The PDK used here is IHP SG13G2 with a modified .lib file: the timing, capacitance and power values were changed, while the .lef, .gds and wire RC files are unchanged. All results below are for the modified .lib, and differ from what the original PDK gives.

[src/rtl/sync_bits_pkg.sv]
// Shared helpers for sync_bits_filter: filter counter width and parameter legality.
package sync_bits_pkg;

    // Counter holds 0..FILT_CNT-1; always at least one bit wide.
    function automatic int cnt_w(input int filtCnt);
        return (filtCnt <= 2) ? 1 : $clog2(filtCnt);
    endfunction

    function automatic bit params_ok(input int width, input int depth, input int filtCnt);
        return (width >= 1) && (depth >= 2) && (filtCnt >= 1);
    endfunction

endpackage

[src/rtl/sync_bits_filter_lane.sv]
// One lane of sync_bits_filter: DEPTH-flop synchroniser, stability counter,
// filtered level and registered rise/fall pulses.
module sync_bits_filter_lane
    import sync_bits_pkg::*;
#(
    parameter int   DEPTH    = 2,
    parameter int   FILT_CNT = 4,
    parameter logic INIT     = 1'b0
) (
    input  logic CLK,
    input  logic RST,
    input  logic EN,
    input  logic dIn,
    output logic dOut,
    output logic rise,
    output logic fall,
    output logic pulseNxt
);
    localparam int            CW       = cnt_w(FILT_CNT);
    localparam logic [CW-1:0] CNT_LAST = CW'(FILT_CNT - 1);

    logic [DEPTH-1:0] syncQ;
    logic [CW-1:0]    cnt, cntNxt;
    logic             y, accept;

    assign y        = syncQ[DEPTH-1];
    assign pulseNxt = accept;

    always_ff @(posedge CLK or posedge RST) begin
        if (RST) syncQ <= {DEPTH{INIT}};
        else     syncQ <= {syncQ[DEPTH-2:0], dIn};
    end

    // Any return of y to the accepted level discards the partial count.
    always_comb begin
        accept = 1'b0;
        cntNxt = cnt;
        if (y == dOut) begin
            cntNxt = '0;
        end else if (EN) begin
            if (cnt == CNT_LAST) begin
                accept = 1'b1;
                cntNxt = '0;
            end else begin
                cntNxt = cnt + 1'b1;
            end
        end
    end

    always_ff @(posedge CLK or posedge RST) begin
        if (RST) begin
            cnt  <= '0;
            dOut <= INIT;
            rise <= 1'b0;
            fall <= 1'b0;
        end else begin
            cnt  <= cntNxt;
            rise <= accept & y;
            fall <= accept & ~y;
            if (accept) dOut <= y;
        end
    end

endmodule

[src/rtl/sync_bits_filter.sv]
// Multi-bit synchroniser with per-lane glitch filter and edge pulses.
// Define SYNC_BITS_FILTER_STICKY_EN to add the STICKY_CLR/STICKY change-capture register.
module sync_bits_filter
    import sync_bits_pkg::*;
#(
    parameter int               WIDTH    = 1,
    parameter int               DEPTH    = 2,
    parameter int               FILT_CNT = 4,
    parameter logic [WIDTH-1:0] INIT     = {WIDTH{1'b0}}
) (
    input  logic             CLK,
    input  logic             RST,
    input  logic             EN,
    input  logic [WIDTH-1:0] D_IN,
`ifdef SYNC_BITS_FILTER_STICKY_EN
    input  logic             STICKY_CLR,
    output logic [WIDTH-1:0] STICKY,
`endif
    output logic [WIDTH-1:0] D_OUT,
    output logic [WIDTH-1:0] RISE,
    output logic [WIDTH-1:0] FALL,
    output logic             CHG
);
    logic [WIDTH-1:0] pulseNxt;

    generate
        if (!params_ok(WIDTH, DEPTH, FILT_CNT)) begin : gBadParams
            $error("sync_bits_filter: illegal WIDTH/DEPTH/FILT_CNT");
        end
        for (genvar i = 0; i < WIDTH; i++) begin : gLane
            sync_bits_filter_lane #(
                .DEPTH    (DEPTH),
                .FILT_CNT (FILT_CNT),
                .INIT     (INIT[i])
            ) uLane (
                .CLK      (CLK),
                .RST      (RST),
                .EN       (EN),
                .dIn      (D_IN[i]),
                .dOut     (D_OUT[i]),
                .rise     (RISE[i]),
                .fall     (FALL[i]),
                .pulseNxt (pulseNxt[i])
            );
        end
    endgenerate

    // Registered from the lanes' next-pulse terms so CHG lines up with RISE/FALL.
    always_ff @(posedge CLK or posedge RST) begin
        if (RST) CHG <= 1'b0;
        else     CHG <= |pulseNxt;
    end

`ifdef SYNC_BITS_FILTER_STICKY_EN
    // A pulse in the same cycle as the clear survives it.
    always_ff @(posedge CLK or posedge RST) begin
        if (RST)             STICKY <= '0;
        else if (STICKY_CLR) STICKY <= RISE | FALL;
        else                 STICKY <= STICKY | RISE | FALL;
    end
`endif

endmodule

[config.mk]
export PLATFORM = ihp-sg13g2
export DESIGN_NAME = sync_bits_filter
export DESIGN_NICKNAME = d
export VERILOG_FILES = /design/src/rtl/sync_bits_pkg.sv /design/src/rtl/sync_bits_filter_lane.sv /design/src/rtl/sync_bits_filter.sv
export SDC_FILE = /design/constraint.sdc
export NUM_CORES = 1
export LEC_CHECK = 0
export BUFFER_PORTS_ARGS = -buffer_cell sg13g2_buf_2
export CAP_MARGIN = 20
export CORE_AREA = 20 20 83 86
export DETAILED_ROUTE_END_ITERATION = 7
export DIE_AREA = 0 0 103 106
export GPL_ROUTABILITY_DRIVEN = 0
export LIB_FILES = /design/modified/sg13g2_stdcell_typ_1p20V_25C.lib
export SYNTH_ARGS = -nofsm -noshare
export SYNTH_HDL_FRONTEND = slang
export SYNTH_SLANG_ARGS = --single-unit
[constraint.sdc]
create_clock -name CLK -period 0.8 [get_ports CLK]
set_input_delay 0.16 -clock CLK [delete_from_list [all_inputs] [get_ports CLK]]
set_output_delay 0.16 -clock CLK [all_outputs]
set_load 0.1 [all_outputs]
[ihp-sg13g2_excerpts/config.mk]
# Excerpt of ihp-sg13g2/config.mk
# The design's config.mk overrides what is set with ?=.
export DONT_USE_CELLS += \
sg13g2_lgcp_1 \
sg13g2_sighold \
sg13g2_slgcp_1 \
sg13g2_dfrbp_2
export MIN_ROUTING_LAYER    ?= Metal2
export MAX_ROUTING_LAYER    ?= Metal5
[ihp-sg13g2_excerpts/tech.lef]
# Excerpt of ihp-sg13g2/lef/sg13g2_tech.lef
LAYER Metal2
  TYPE ROUTING ;
  DIRECTION VERTICAL ;
  PITCH 0.48 ;
  WIDTH 0.20 ;
END Metal2
LAYER Metal3
  TYPE ROUTING ;
  DIRECTION HORIZONTAL ;
  PITCH 0.42 ;
  WIDTH 0.20 ;
END Metal3
LAYER Metal4
  TYPE ROUTING ;
  DIRECTION VERTICAL ;
  PITCH 0.48 ;
  WIDTH 0.20 ;
END Metal4
LAYER Metal5
  TYPE ROUTING ;
  DIRECTION HORIZONTAL ;
  PITCH 0.42 ;
  WIDTH 0.20 ;
END Metal5
# Excerpt of ihp-sg13g2/lef/sg13g2_stdcell.lef
SITE CoreSite
  CLASS CORE ;
  SIZE 0.48 BY 3.78 ;
END CoreSite
[ihp-sg13g2_excerpts/setRC.tcl]
# Excerpt of ihp-sg13g2/setRC.tcl
# Resistance in kohm and capacitance in pF, per um of wire. Final timing uses extracted values instead.
set_layer_rc -layer Metal2 -resistance 2.53519E-03 -capacitance 1.69121E-04
set_layer_rc -layer Metal3 -resistance 1.54329E-03 -capacitance 1.82832E-04
set_layer_rc -layer Metal4 -resistance 6.31424E-04 -capacitance 1.66454E-04
set_layer_rc -layer Metal5 -resistance 6.84051E-04 -capacitance 8.57431E-05
set_wire_rc -signal -resistance 2.07259E-03 -capacitance 1.73072E-04
set_wire_rc -clock -resistance 2.48603E-03 -capacitance 1.44812E-04
[ihp-sg13g2_excerpts/modified/cells.lib]
/* modified .lib: these are not the original PDK's values */
/* Excerpt of the modified library that the flow read. Cells: for some kinds of gate, the type with
   the most instances after synthesis of the first run. It also covers part of the worst setup path
   after layout of the first run. Some of that path's arcs have their delay table, with only the
   index points near the path's slews and loads. Of an arc's conditions, only those that set its
   delay on the path are kept. Further tables are examples, with their first few index points only.
   Other cells, attributes and tables are omitted. */
/* /design/modified/sg13g2_stdcell_typ_1p20V_25C.lib (modified) */
library (sg13g2_stdcell_typ_1p20V_25C) {
  delay_model : table_lookup;
  capacitive_load_unit (1,pf);
  leakage_power_unit : "1pW";
  time_unit : "1ns";
  voltage_unit : "1V";
  input_threshold_pct_fall : 50;
  input_threshold_pct_rise : 50;
  nom_voltage : 1.2;
  output_threshold_pct_fall : 50;
  output_threshold_pct_rise : 50;
  slew_lower_threshold_pct_fall : 20;
  slew_lower_threshold_pct_rise : 20;
  slew_upper_threshold_pct_fall : 80;
  slew_upper_threshold_pct_rise : 80;
  power_lut_template (POWER_7x7ds1) {
    variable_1 : input_transition_time;
    variable_2 : total_output_net_capacitance;
  }
  lu_table_template (TIMING_DELAY_7x7ds1) {
    variable_1 : input_net_transition;
    variable_2 : total_output_net_capacitance;
  }
  power_lut_template (passive_POWER_7x1ds1) {
    variable_1 : input_transition_time;
  }
  cell (sg13g2_buf_2) {
    area : 9.072;
    pin (X) {
      direction : "output";
      function : "A";
      timing () {
        related_pin : "A";
        timing_sense : positive_unate;
        timing_type : combinational;
        cell_fall (TIMING_DELAY_7x7ds1) {
          index_1 ("0.0186, 0.0966");
          index_2 ("0.001, 0.0468");
          values ( \
            "0.0836353, 0.167918", \
            "0.13334, 0.219404" \
          );
        }
      }
    }
    pin (A) {
      direction : "input";
      capacitance : 0.00240972;
    }
  }
  cell (sg13g2_dfrbpq_1) {
    area : 48.9888;
    cell_leakage_power : 444.149;
    pin (Q) {
      direction : "output";
      function : "IQ";
    }
    pin (CLK) {
      direction : "input";
      capacitance : 0.00279738;
      internal_power () {
        rise_power (passive_POWER_7x1ds1) {
          index_1 ("0.0186, 0.0966");
          values ( \
            "0.0104945, 0.0101275" \
          );
        }
      }
    }
    pin (D) {
      direction : "input";
      capacitance : 0.00143382;
    }
    pin (RESET_B) {
      direction : "input";
      capacitance : 0.00513753;
    }
    ff (IQ,IQN) {
      clear : "RESET_B'";
      clocked_on : "CLK";
      next_state : "D";
    }
  }
  cell (sg13g2_dfrbpq_2) {
    area : 50.8032;
    pin (Q) {
      direction : "output";
      function : "IQ";
      timing () {
        related_pin : "CLK";
        timing_sense : non_unate;
        timing_type : rising_edge;
        cell_fall (TIMING_DELAY_7x7ds1) {
          index_1 ("0.0186, 0.0966, 0.174");
          index_2 ("0.001, 0.0468");
          values ( \
            "0.188479, 0.258961", \
            "0.230941, 0.301342", \
            "0.259547, 0.329942" \
          );
        }
      }
    }
    pin (CLK) {
      direction : "input";
      capacitance : 0.00280685;
    }
    pin (D) {
      direction : "input";
      capacitance : 0.00143751;
    }
    pin (RESET_B) {
      direction : "input";
      capacitance : 0.00518203;
    }
    ff (IQ,IQN) {
      clear : "RESET_B'";
      clocked_on : "CLK";
      next_state : "D";
    }
  }
  cell (sg13g2_inv_1) {
    area : 5.4432;
    cell_leakage_power : 71.8236;
    pin (Y) {
      direction : "output";
      function : "!(A)";
      timing () {
        related_pin : "A";
        timing_sense : negative_unate;
        timing_type : combinational;
        cell_rise (TIMING_DELAY_7x7ds1) {
          index_1 ("0.0186, 0.0966");
          index_2 ("0.001, 0.0234, 0.039");
          values ( \
            "0.0329035, 0.135835, 0.205019", \
            "0.0637334, 0.203806, 0.275747" \
          );
        }
      }
    }
    pin (A) {
      direction : "input";
      capacitance : 0.00286745;
    }
  }
  cell (sg13g2_nand2_1) {
    area : 7.2576;
    cell_leakage_power : 68.2463;
    pin (Y) {
      direction : "output";
      function : "!(A*B)";
      timing () {
        related_pin : "A";
        timing_sense : negative_unate;
        timing_type : combinational;
        cell_rise (TIMING_DELAY_7x7ds1) {
          index_1 ("0.0186, 0.0966");
          index_2 ("0.001, 0.0234");
          values ( \
            "0.0293062, 0.11205", \
            "0.0563802, 0.167072" \
          );
        }
      }
    }
    pin (A) {
      direction : "input";
      capacitance : 0.00288593;
    }
    pin (B) {
      direction : "input";
      capacitance : 0.00297812;
    }
  }
  cell (sg13g2_nor2_1) {
    area : 7.2576;
    cell_leakage_power : 86.2404;
    pin (Y) {
      direction : "output";
      function : "!(A+B)";
      timing () {
        related_pin : "B";
        timing_sense : negative_unate;
        timing_type : combinational;
        cell_rise (TIMING_DELAY_7x7ds1) {
          index_1 ("0.0186, 0.0966, 0.174");
          index_2 ("0.001, 0.0234, 0.039");
          values ( \
            "0.0545833, 0.258541, 0.397285", \
            "0.0898102, 0.31291, 0.451807", \
            "0.108838, 0.364131, 0.505011" \
          );
        }
      }
      internal_power () {
        related_pin : "B";
        rise_power (POWER_7x7ds1) {
          index_1 ("0.0186, 0.0966");
          index_2 ("0.001, 0.0234, 0.039");
          values ( \
            "0.0019538, 0.00231924, 0.00232143", \
            "0.00188083, 0.00209769, 0.00212875" \
          );
        }
      }
    }
    pin (A) {
      direction : "input";
      capacitance : 0.00319271;
    }
    pin (B) {
      direction : "input";
      capacitance : 0.00306501;
    }
  }
  cell (sg13g2_o21ai_1) {
    area : 9.072;
    cell_leakage_power : 198.825;
    pin (Y) {
      direction : "output";
      function : "!((A1+A2)*B1)";
      timing () {
        related_pin : "A1";
        timing_sense : negative_unate;
        timing_type : combinational;
        cell_rise (TIMING_DELAY_7x7ds1) {
          index_1 ("0.0186, 0.0966, 0.174");
          index_2 ("0.001, 0.0234, 0.039");
          values ( \
            "0.102267, 0.342149, 0.506406", \
            "0.145883, 0.391729, 0.556418", \
            "0.174243, 0.43416, 0.599452" \
          );
        }
      }
    }
    pin (A1) {
      direction : "input";
      capacitance : 0.00310183;
    }
    pin (A2) {
      direction : "input";
      capacitance : 0.00307335;
    }
    pin (B1) {
      direction : "input";
      capacitance : 0.00295286;
    }
  }
  cell (sg13g2_xnor2_1) {
    area : 14.5152;
    cell_leakage_power : 220.087;
    pin (Y) {
      direction : "output";
      function : "!(A^B)";
      timing () {
        related_pin : "B";
        timing_sense : positive_unate;
        timing_type : combinational;
        when : "A";
        cell_fall (TIMING_DELAY_7x7ds1) {
          index_1 ("0.0186, 0.0966");
          index_2 ("0.001, 0.0234");
          values ( \
            "0.148196, 0.336171", \
            "0.214153, 0.407099" \
          );
        }
      }
      internal_power () {
        related_pin : "B";
        rise_power (POWER_7x7ds1) {
          index_1 ("0.0186, 0.0966");
          index_2 ("0.001, 0.0234, 0.039");
          values ( \
            "0.00445461, 0.0044361, 0.00433503", \
            "0.00426578, 0.00435407, 0.00433261" \
          );
        }
      }
    }
    pin (A) {
      direction : "input";
      capacitance : 0.00550935;
    }
    pin (B) {
      direction : "input";
      capacitance : 0.00498654;
    }
  }
}
(results with the modified .lib)
Use of the excerpt's cells after synthesis of the first run
cells by type
  cell                          count  total area (um^2)
  dfrbpq_1                      8      391.9
  nor2_1                        3      21.8
  inv_1                         3      16.3
  xnor2_1                       2      29.0
  nand2_1                       2      14.5
  o21ai_1                       1      9.1
  types not in the excerpt (3)  4      41.7
  total                         23     524.4

Cell delays on the worst setup path of the routed design of the first run
Extracted parasitics: loads include the wires, and delays are computed at the effective capacitance, not at the whole load.

launch
  path type = reg-to-reg
  clock arrival at the launching flip-flop = 0.2099 ns

arc by arc
  cell      timing arc  edges       input wire delay (ns)  input transition (ns)  load (pF)  cell delay (ns)
  dfrbpq_2  CLK->Q      rise->fall  0.0000                 0.0593                 0.0190     0.2383
  xnor2_1   B->Y        fall->fall  0.0003                 0.0473                 0.0029     0.1882
  buf_2     A->X        fall->fall  0.0000                 0.0813                 0.0211     0.1609
  nor2_1    B->Y        fall->rise  0.0004                 0.0620                 0.0028     0.0919

end of the path
  arrival = 0.8899 ns
  data required time = 0.8797 ns
  path slack = -0.0102 ns

(results with the modified .lib)
==> results of run 1 <==
-- registers in the layout, indices dropped and copies added, names as in the netlist --
register and cells:
gLane.uLane.fall 1, CHG 1, gLane.uLane.cnt 2, gLane.uLane.dOut 1
gLane.uLane.rise 1, gLane.uLane.syncQ 2
-- final timing paths --
path,start,to,slack (ns),depth (start not counted)
worst max register to register,gLane[0].uLane.dOut$_DFFE_PP0P_,gLane[0].uLane.cnt[1]$_DFFE_PP0P_,-0.01,3
max in group asynchronous,RST,CHG$_DFF_PP0_,0.26,2
worst min register to register,gLane[0].uLane.syncQ[0]$_DFF_PP0_,gLane[0].uLane.syncQ[1]$_DFF_PP0_,0.24,0
worst max-delay path,gLane[0].uLane.dOut$_DFFE_PP0P_,gLane[0].uLane.cnt[1]$_DFFE_PP0P_,-0.01,3
min in group asynchronous,RST,gLane[0].uLane.cnt[0]$_DFFE_PP0P_,0.50,2
worst min-delay path,D_IN,gLane[0].uLane.syncQ[0]$_DFF_PP0_,0.04,1
-- power groups by stage --
stage | clock, mW | sequential (mW) | combinational (mW)
final | 0.148 | 0.640 | 0.266
after floorplan | 0 | 0.729 | 0.0575
after global routing | 0.168 | 0.647 | 0.288
after CTS | 0.151 | 0.634 | 0.241
after global placement | 0 | 0.644 | 0.193
after detailed placement | 0 | 0.644 | 0.197
-- routing by layer --
| layer | vias to the layer above | global-route usage |
|---|---|---|
| Metal1 | 114 | - |
| Metal2 | 86 | 0.0317 |
| Metal5 | - | 0 |
| Metal3 | 0 | 0.0234 |
| Metal4 | 0 | 0 |
-- cell usage in the layout, fill, tap and decap left out --
master,n
nand2_2,1
nor3_2,2
nor2_1,1
dfrbpq_1,5
dfrbpq_2,3
nand3_1,1
nor2_2,2
inv_1,3
buf_1,5
xnor2_1,2
o21ai_1,1
xor2_1,1
nand2_1,1
buf_8,4
buf_2,9
-- through the flow --
step	TNS [ns]	util	hold WS (ns)
after floorplan	-0.588	-	0.196
after global placement	-0.168	0.160	0.209
after detailed placement	-0.285	0.160	0.209
after CTS	-0.0382	0.193	0.0354
after global routing	-0.366	0.203	0.00973
final	-0.0193	0.203	0.0417
-- kinds of logic after synthesis --
group                     count (synthesis)  synth area share
DFF                                       8             0.747
and+or+nand+nor                           8             0.121
xor gates and xnor gates                  3            0.0830
buffers and inverters                     3            0.0311
AOI/OAI and AO/OA                         1            0.0173
-- cell type report --
type | count | area share
Sequential cell | 8 | 0.518
Timing Repair Buffer | 14 | 0.232
Multi-Input combinational cell | 12 | 0.184
Clock buffer | 4 | 0.0449
Inverter | 3 | 0.0213
-- timing repair --
action	CTS	global route
pin swaps	3	5
setup endpoints to repair	10	7
setup buffers	3	2
gates resized for setup	10	7
==> flow_metrics.tcl, run 1 <==
set metrics [dict create \
    grt_start_max_net_pins 9 \
    status "complete, but fails checks" \
    rsz0062_at_grt "yes" \
    dp_slack_ns -0.0778 \
    setup_ws_ns -0.0102 \
    grt_first_pass_wirelength_um 1300 \
    crit_fanout 3 \
    overflow 0 \
    drv_fanout 0 \
    switchingPower_mw 0.292 \
    period_share 1.01 \
    clock-skew-final_ns 0.00980 \
    clk_latency_ns 0.22 \
    die_w_um 103 \
    cts_root_buffer "buf_2" \
    yosysSeqAreaShare 0.747 \
    finalHoldViolations 0 \
    groute.usage.overall 0.0135 \
    fin_nets 46 \
    clock-sinks 8 \
    antenna_found_initial 0 \
    numCtsBuffers 3 \
    core.rowCount 16 \
    crit_required_ns 0.88 \
    ys_top_cells_by_count "dfrbpq_1, inv_1, nor2_1" \
    wl_metal2_um 463 \
    io_buffers 7 \
    cts_tree "built" \
    power.share.combinational 0.252 \
    topRoutingLayerUsed "Metal3" \
    layout-drive-gt1-share 0.512 \
    dp_cells 32 \
    first_pass_iters 2 \
    critPathTopFamily "flip-flops" \
    syn_nets 27 \
    yosysTopAreaCellShare 0.747 \
    syn_inst 23 \
    synth_most_common_cell "dfrbpq_1" \
    synth-seq-cells 8 \
    core_area_um2 3770 \
    finalSetupViolCount 2 \
    violations "negative setup slack" \
    ys_types 9 \
    cp_slowest_cell "dfrbpq_2" \
    wl_metal3_um 404 \
    final_antenna_net_count 0 \
    clkPwrFrac 0.140 \
    yosysWarnings 1 \
    tap_cells 0 \
    path_cells "xnor2_1 -> buf_2 -> nor2_1" \
    worstSetupPathType "reg -> reg" \
    crit_path_end_kind "flop" \
    swShare 0.277 \
    cp-start-kind "flop" \
    yosys.area.top_type "dfrbpq_1" \
    area_delta_synth_final_pct 46.4 \
    power.internal_mw 0.762 \
    path_buf_inv 1 \
    seqCellArea_um2 397 \
    synthFlopType "dfrbpq_1" \
    post-route-min-period_ns 0.810 \
    worstMarginPinSlew_ns 0.345 \
    vias 200 \
    drcViolationCount 0 \
    max_freq_mhz 1230 \
    cts.path.max_buffers 2 \
    synth_area_um2 524 \
    drv_cap 0 \
    maxSlewHeadroom 0.862 \
    multiInputGateArea_um2 142 \
    power.density_nw_per_um2 1370 \
    cts.clk_slew.worst_paths_ns 0.07 \
    wl_metal4_um 0 \
    hold_class "in -> reg" \
    die-area_um2 10900 \
    p_leak_nw 214 \
    antennaDiodeCount 0 \
    synth_area_leaders "dfrbpq_1, xnor2_1, nor2_1" \
    vias_per_cell 4.88 \
    worstPathArrival_ns 0.89 \
    placedInstanceArea_um2 604 \
    p_seq_frac 0.607 \
    cpPeakStageDelay_ns 0.24 \
    die_y_um 106 \
    initial_utilization 0.139 \
    design_area_um2 767 \
    hold_buffers 0 \
    h-tree-depth 1 \
    wl_um 868 \
    drt_first_iter_violations 18 \
    drv_slew 0 \
    io_pins 8 \
    fin_cells 41 \
    grt_pass1_vias 200 \
    synth.avg_cell_area_um2 22.8 \
    wl_per_cell_um 21.2 \
    dp_hpwl_um 600 \
    num-fill-cells 273 \
    power_mw 1.05 \
    peakVddDrop_uv 2790 \
]
Note: power is estimated with default switching activity, not from simulation.
==> run 2, diff against run 1 <==
--- a/config.mk
+++ b/config.mk
@@ -5,6 +5,7 @@
 export SDC_FILE = /design/constraint.sdc
 export NUM_CORES = 1
 export LEC_CHECK = 0
+export ABC_AREA = 1
 export BUFFER_PORTS_ARGS = -buffer_cell sg13g2_buf_2
 export CAP_MARGIN = 20
 export CORE_AREA = 20 20 83 86
(results with the modified .lib)
==> run 2 against run 1 <==
The run still ends with negative setup slack unresolved; power shrank 2.6%; utilization grew 1.9 points; synthesized area grew 9.0%; global-route usage grew 0.096 points; cell count grew 24%; largest cell class unchanged; largest power group unchanged.
==> flow_metrics.tcl, run 2 <==
set metrics [dict create \
    status "complete, but fails checks" \
    violations "negative setup slack" \
    rsz0062_at_grt "yes" \
    area_delta_synth_final_pct 47.0 \
    antennaDiodeCount 0 \
    drv_slew 0 \
    first_pass_iters 3 \
    p_seq_frac 0.600 \
    overflow 0 \
    tap_cells 0 \
    finalHoldViolations 0 \
    path_buf_inv 0 \
    period_share 1.08 \
    final_antenna_net_count 0 \
    numCtsBuffers 3 \
    ys_top_cells_by_count "inv_1, dfrbpq_1, nand2_1, nand2_2" \
    cp-start-kind "flop" \
    cp_slowest_cell "dfrbpq_2" \
    layout-drive-gt1-share 0.510 \
    path_cells "nand2_2 -> nor2_2 -> nand2_2 -> nand2_2 -> nand2_1" \
    hold_class "in -> reg" \
    syn_nets 36 \
    yosysTopAreaCellShare 0.686 \
    synth.avg_cell_area_um2 17.9 \
    worstPathArrival_ns 0.94 \
    setup_ws_ns -0.0640 \
    drt_first_iter_violations 13 \
    utilization 0.223 \
    synth_area_leaders "dfrbpq_1, inv_1, nand2_2" \
    vias 224 \
    initial_utilization 0.151 \
    core.rowCount 16 \
    maxSlewHeadroom 0.941 \
    grt_start_max_net_pins 9 \
    wl_per_cell_um 18.9 \
    power.share.combinational 0.260 \
    biggestRegsByFlops "gLane.uLane.cnt x2, gLane.uLane.syncQ x2" \
    synth_area_um2 572 \
    io_pins 8 \
    max_freq_mhz 1160 \
    grt_pass1_vias 235 \
    cts.path.max_buffers 2 \
    synth-seq-cells 8 \
    crit_fanout 4 \
    cp_common_cell "nand2_2" \
    clkPwrFrac 0.139 \
    num-fill-cells 281 \
    switchingPower_mw 0.287 \
    power_mw 1.03 \
    whs_ns 0.0538 \
    power.internal_mw 0.739 \
    core_area_um2 3770 \
    yosys.area.top_type "dfrbpq_1" \
    p_leak_nw 208 \
    crit_path_end_kind "flop" \
    drv_fanout 0 \
    fin_nets 56 \
    cts_tree "built" \
    final_common_cell "buf_1" \
    cts.clk_slew.worst_paths_ns 0.06 \
    clock-sinks 8 \
    vias_per_cell 4.39 \
    synthFlopType "dfrbpq_1" \
    final_cell_mix "buf_1, nand2_2, inv_1, buf_2" \
    yosysWarnings 1 \
    h-tree-depth 1 \
    hold_buffers 0 \
    peakVddDrop_uv 3450 \
    ys_types 8 \
    post-route-min-period_ns 0.864 \
    die_y_um 106 \
    syn_inst 32 \
    critPathTopFamily "simple AND/OR/NAND/NOR gates" \
    antenna_found_initial 0 \
    swShare 0.280 \
    synth_most_common_cell "inv_1" \
    wl_um 965 \
    yosysSeqAreaShare 0.686 \
    clock-skew-final_ns 0.000230 \
    clk_latency_ns 0.21 \
    groute.usage.overall 0.0144 \
    worstSetupPathType "reg -> reg" \
    cts_root_buffer "buf_2" \
    dp_hpwl_um 684 \
    drcViolationCount 0 \
    finalSetupViolCount 5 \
    power.density_nw_per_um2 1220 \
    worstMarginPinSlew_ns 0.149 \
    io_buffers 7 \
    grt_first_pass_wirelength_um 1480 \
    die-area_um2 10900 \
    die_w_um 103 \
    drv_cap 0 \
    cpPeakStageDelay_ns 0.23 \
    final.setup.tns_ns -0.108 \
    crit_required_ns 0.88 \
]
==> run 2: cell types whose count changed in the layout (fill, tap and decap cells not counted), sizes merged <==
cell    before  now
buf         18   19
inv          3   10
nand2        2    8
nand2b       0    1
nand3        1    0
o21ai        1    0
xnor2        2    0
xor2         1    0
==> run 2: cell families after synthesis <==
group,synth area share
AND/OR/NAND/NOR,0.219
buffers and inverters,0.0952
flip-flops,0.686
==> run 2: metrics by stage <==
stage,std cells,setup WS [ns],cell area (um2)
global route,51,-0.136,840
detailed placement,42,-0.0816,684
global placement,42,-0.0446,684
finish,51,-0.0640,840
CTS,49,-0.0447,809
floorplan,32,-0.108,582
==> run 2: what timing repair did <==
item,4_1_cts,5_1_grt
pin swaps,4,5
gates resized for setup,11,6
endpoints found under the hold margin,0,0
setup buffers,3,2
setup endpoints to repair,9,7
==> run 2: final cells by class <==
| class | count | area [um2] | share of cell area |
|---|---|---|---|
| inverter | 10 | 72.6 | 0.0864 |
| multi-input combinational | 14 | 140 | 0.166 |
| sequential | 8 | 397 | 0.473 |
| timing repair buffer | 15 | 196 | 0.233 |
| clock buffer | 4 | 34.5 | 0.0410 |
==> run 2: final timing paths <==
path	slack, ns	startpoint	cells after the start	to
min in group asynchronous	0.35	RST	3	gLane[0].uLane.cnt[0]$_DFFE_PP0P_
worst min-delay path	0.05	D_IN	1	gLane[0].uLane.syncQ[0]$_DFF_PP0_
worst min register to register	0.23	gLane[0].uLane.syncQ[0]$_DFF_PP0_	0	gLane[0].uLane.syncQ[1]$_DFF_PP0_
worst max register to register	-0.06	gLane[0].uLane.cnt[0]$_DFFE_PP0P_	5	gLane[0].uLane.dOut$_DFFE_PP0P_
worst max-delay path	-0.06	gLane[0].uLane.cnt[0]$_DFFE_PP0P_	5	gLane[0].uLane.dOut$_DFFE_PP0P_
max in group asynchronous	0.42	RST	3	CHG$_DFF_PP0_
==> run 2: power groups by stage <==
stage	clock network, mW	logic [mW]	registers (mW)
after floorplan	0	0.0758	0.691
after global placement	0	0.190	0.614
after detailed placement	0	0.195	0.619
after CTS	0.151	0.246	0.609
after global routing	0.170	0.291	0.621
final	0.143	0.267	0.616
==> run 2: per-layer routing <==
metal / up-vias / share of wire / global-route usage / wire [um]
Metal1: 133 / - / - / -
Metal4: 0 / 0 / 0 / 0
Metal3: 0 / 0.41 / 0.0260 / 393
Metal5: - / 0 / 0 / 0
Metal2: 91 / 0.59 / 0.0326 / 571
==> run 3, diff against run 2 <==
--- a/config.mk
+++ b/config.mk
@@ -13,6 +13,7 @@
 export DIE_AREA = 0 0 103 106
 export GPL_ROUTABILITY_DRIVEN = 0
 export LIB_FILES = /design/modified/sg13g2_stdcell_typ_1p20V_25C.lib
+export PLACE_DENSITY = 0.3
 export SYNTH_ARGS = -nofsm -noshare
 export SYNTH_HDL_FRONTEND = slang
 export SYNTH_SLANG_ARGS = --single-unit
(results with the modified .lib)
==> run 3 against run 2 <==
The run still ends with negative setup slack unresolved; worst hold slack worse by 0.011 ns; clock skew increased by 0.0027 ns; power rose by 0.31%; non-clock buffer count increased by 4; highest routed layer unchanged.
==> flow_metrics.tcl, run 3 (same netlist as run 2, synthesis figures left out) <==
set metrics [dict create \
    status "complete, but fails checks" \
    violations "negative setup slack" \
    wl_metal3_um 433 \
    grt_pass1_vias 247 \
    die_w_um 103 \
    biggestRegsByFlops "gLane.uLane.cnt x2, gLane.uLane.syncQ x2" \
    crit_required_ns 0.88 \
    design_area_um2 855 \
    wl_metal2_um 474 \
    clock-sinks 8 \
    die_y_um 106 \
    io_pins 8 \
    cts_root_buffer "buf_2" \
    utilization 0.226 \
    wl_metal4_um 0 \
    power.density_nw_per_um2 1210 \
    final_cell_mix "buf_1, inv_1, nand2_2, buf_2, dfrbpq_1" \
    io_buffers 7 \
    clock-skew-final_ns 0.00288 \
    finalHoldViolations 0 \
    groute.usage.overall 0.0140 \
    final_antenna_net_count 0 \
    drt_first_iter_violations 17 \
    num-fill-cells 275 \
    finalSetupViolCount 4 \
    crit_path_end_kind "flop" \
    cp_slowest_cell "dfrbpq_2" \
    peakVddDrop_uv 5010 \
    core_area_um2 3770 \
    h-tree-depth 1 \
    hold_class "in -> reg" \
    p_leak_nw 207 \
    final_common_cell "buf_1" \
    hold_buffers 0 \
    die-area_um2 10900 \
    numCtsBuffers 3 \
    placedInstanceArea_um2 706 \
    drv_cap 0 \
    overflow 0 \
    maxSlewHeadroom 0.943 \
    fin_nets 60 \
    first_pass_iters 2 \
    dp_slack_ns -0.0714 \
    grt_first_pass_wirelength_um 1400 \
    worstSetupPathType "reg -> reg" \
    cts.path.max_buffers 2 \
    dp_hpwl_um 710 \
    cp-start-kind "flop" \
    worstMarginPinSlew_ns 0.143 \
    vias_per_cell 4.00 \
    period_share 1.04 \
    antenna_found_initial 0 \
    cts.clk_slew.worst_paths_ns 0.07 \
    drv_fanout 0 \
    max_freq_mhz 1200 \
    clk_latency_ns 0.22 \
    layout-drive-gt1-share 0.473 \
    path_cells "nand2_2 -> nor2_2 -> nand2b_1 -> inv_1" \
    initial_utilization 0.151 \
    power_mw 1.03 \
    dp_cells 47 \
    antennaDiodeCount 0 \
    core.rowCount 16 \
    grt_start_max_net_pins 6 \
    wl_per_cell_um 16.5 \
    fin_cells 55 \
    cts_tree "built" \
    cpPeakStageDelay_ns 0.23 \
    worstPathArrival_ns 0.91 \
    setup_ws_ns -0.0301 \
    wl_um 907 \
    tap_cells 0 \
    whs_ns 0.0426 \
    vias 220 \
    rsz0062_at_grt "yes" \
    area_delta_synth_final_pct 49.5 \
    post-route-min-period_ns 0.830 \
    drcViolationCount 0 \
    crit_fanout 4 \
    drv_slew 0 \
    final.setup.tns_ns -0.0556 \
]
-- run 3: changes by cell type in the layout (fill, tap and decap cells not counted), sizes merged --
cell	delta
buf	+4
-- run 3: worst max-delay path, delay by kind of cell (launching register included) --
kind                   cells  cell delay [ns]
DFF                        1             0.23
buffers and inverters      1             0.08
and+or+nand+nor            3             0.38
-- run 3: where the power goes --
part           switching [mW]  internal (mW)
Clock                  0.0890         0.0632
Sequential             0.0288          0.582
Combinational           0.171         0.0961
-- run 3: path summary, 6_finish.rpt --
kind / end / cells after the start / startpoint / slack [ns]
min reg2reg: gLane[0].uLane.syncQ[1]$_DFF_PP0_ / 0 / gLane[0].uLane.syncQ[0]$_DFF_PP0_ / 0.23
min in group asynchronous: gLane[0].uLane.dOut$_DFFE_PP0P_ / 3 / RST / 0.39
max in group asynchronous: gLane[0].uLane.rise$_DFF_PP0_ / 3 / RST / 0.38
min: gLane[0].uLane.syncQ[0]$_DFF_PP0_ / 1 / D_IN / 0.04
max reg2reg: gLane[0].uLane.rise$_DFF_PP0_ / 4 / gLane[0].uLane.cnt[0]$_DFFE_PP0P_ / -0.03
max: gLane[0].uLane.rise$_DFF_PP0_ / 4 / gLane[0].uLane.cnt[0]$_DFFE_PP0P_ / -0.03
-- run 3: routing by layer --
metal | track usage | vias to the layer above | share of wire
Metal2 | 0.0290 | 79 | 0.52
Metal4 | 0 | 0 | 0
Metal3 | 0.0270 | 0 | 0.48
Metal1 | - | 141 | -
Metal5 | 0 | - | 0
-- run 3: layout make-up --
cell class,instances,area (um2),share of cell area
clock buffers,4,34.5,0.0403
multi-input cells,14,151,0.176
inverters,10,63.5,0.0743
flip-flops and latches,8,396,0.463
repair buffers,19,210,0.246
-- run 3: timing repair --
action,CTS,global route
resized for setup,10,5
endpoints found under the setup margin,10,8
pin swaps,2,3
setup buffers,2,2
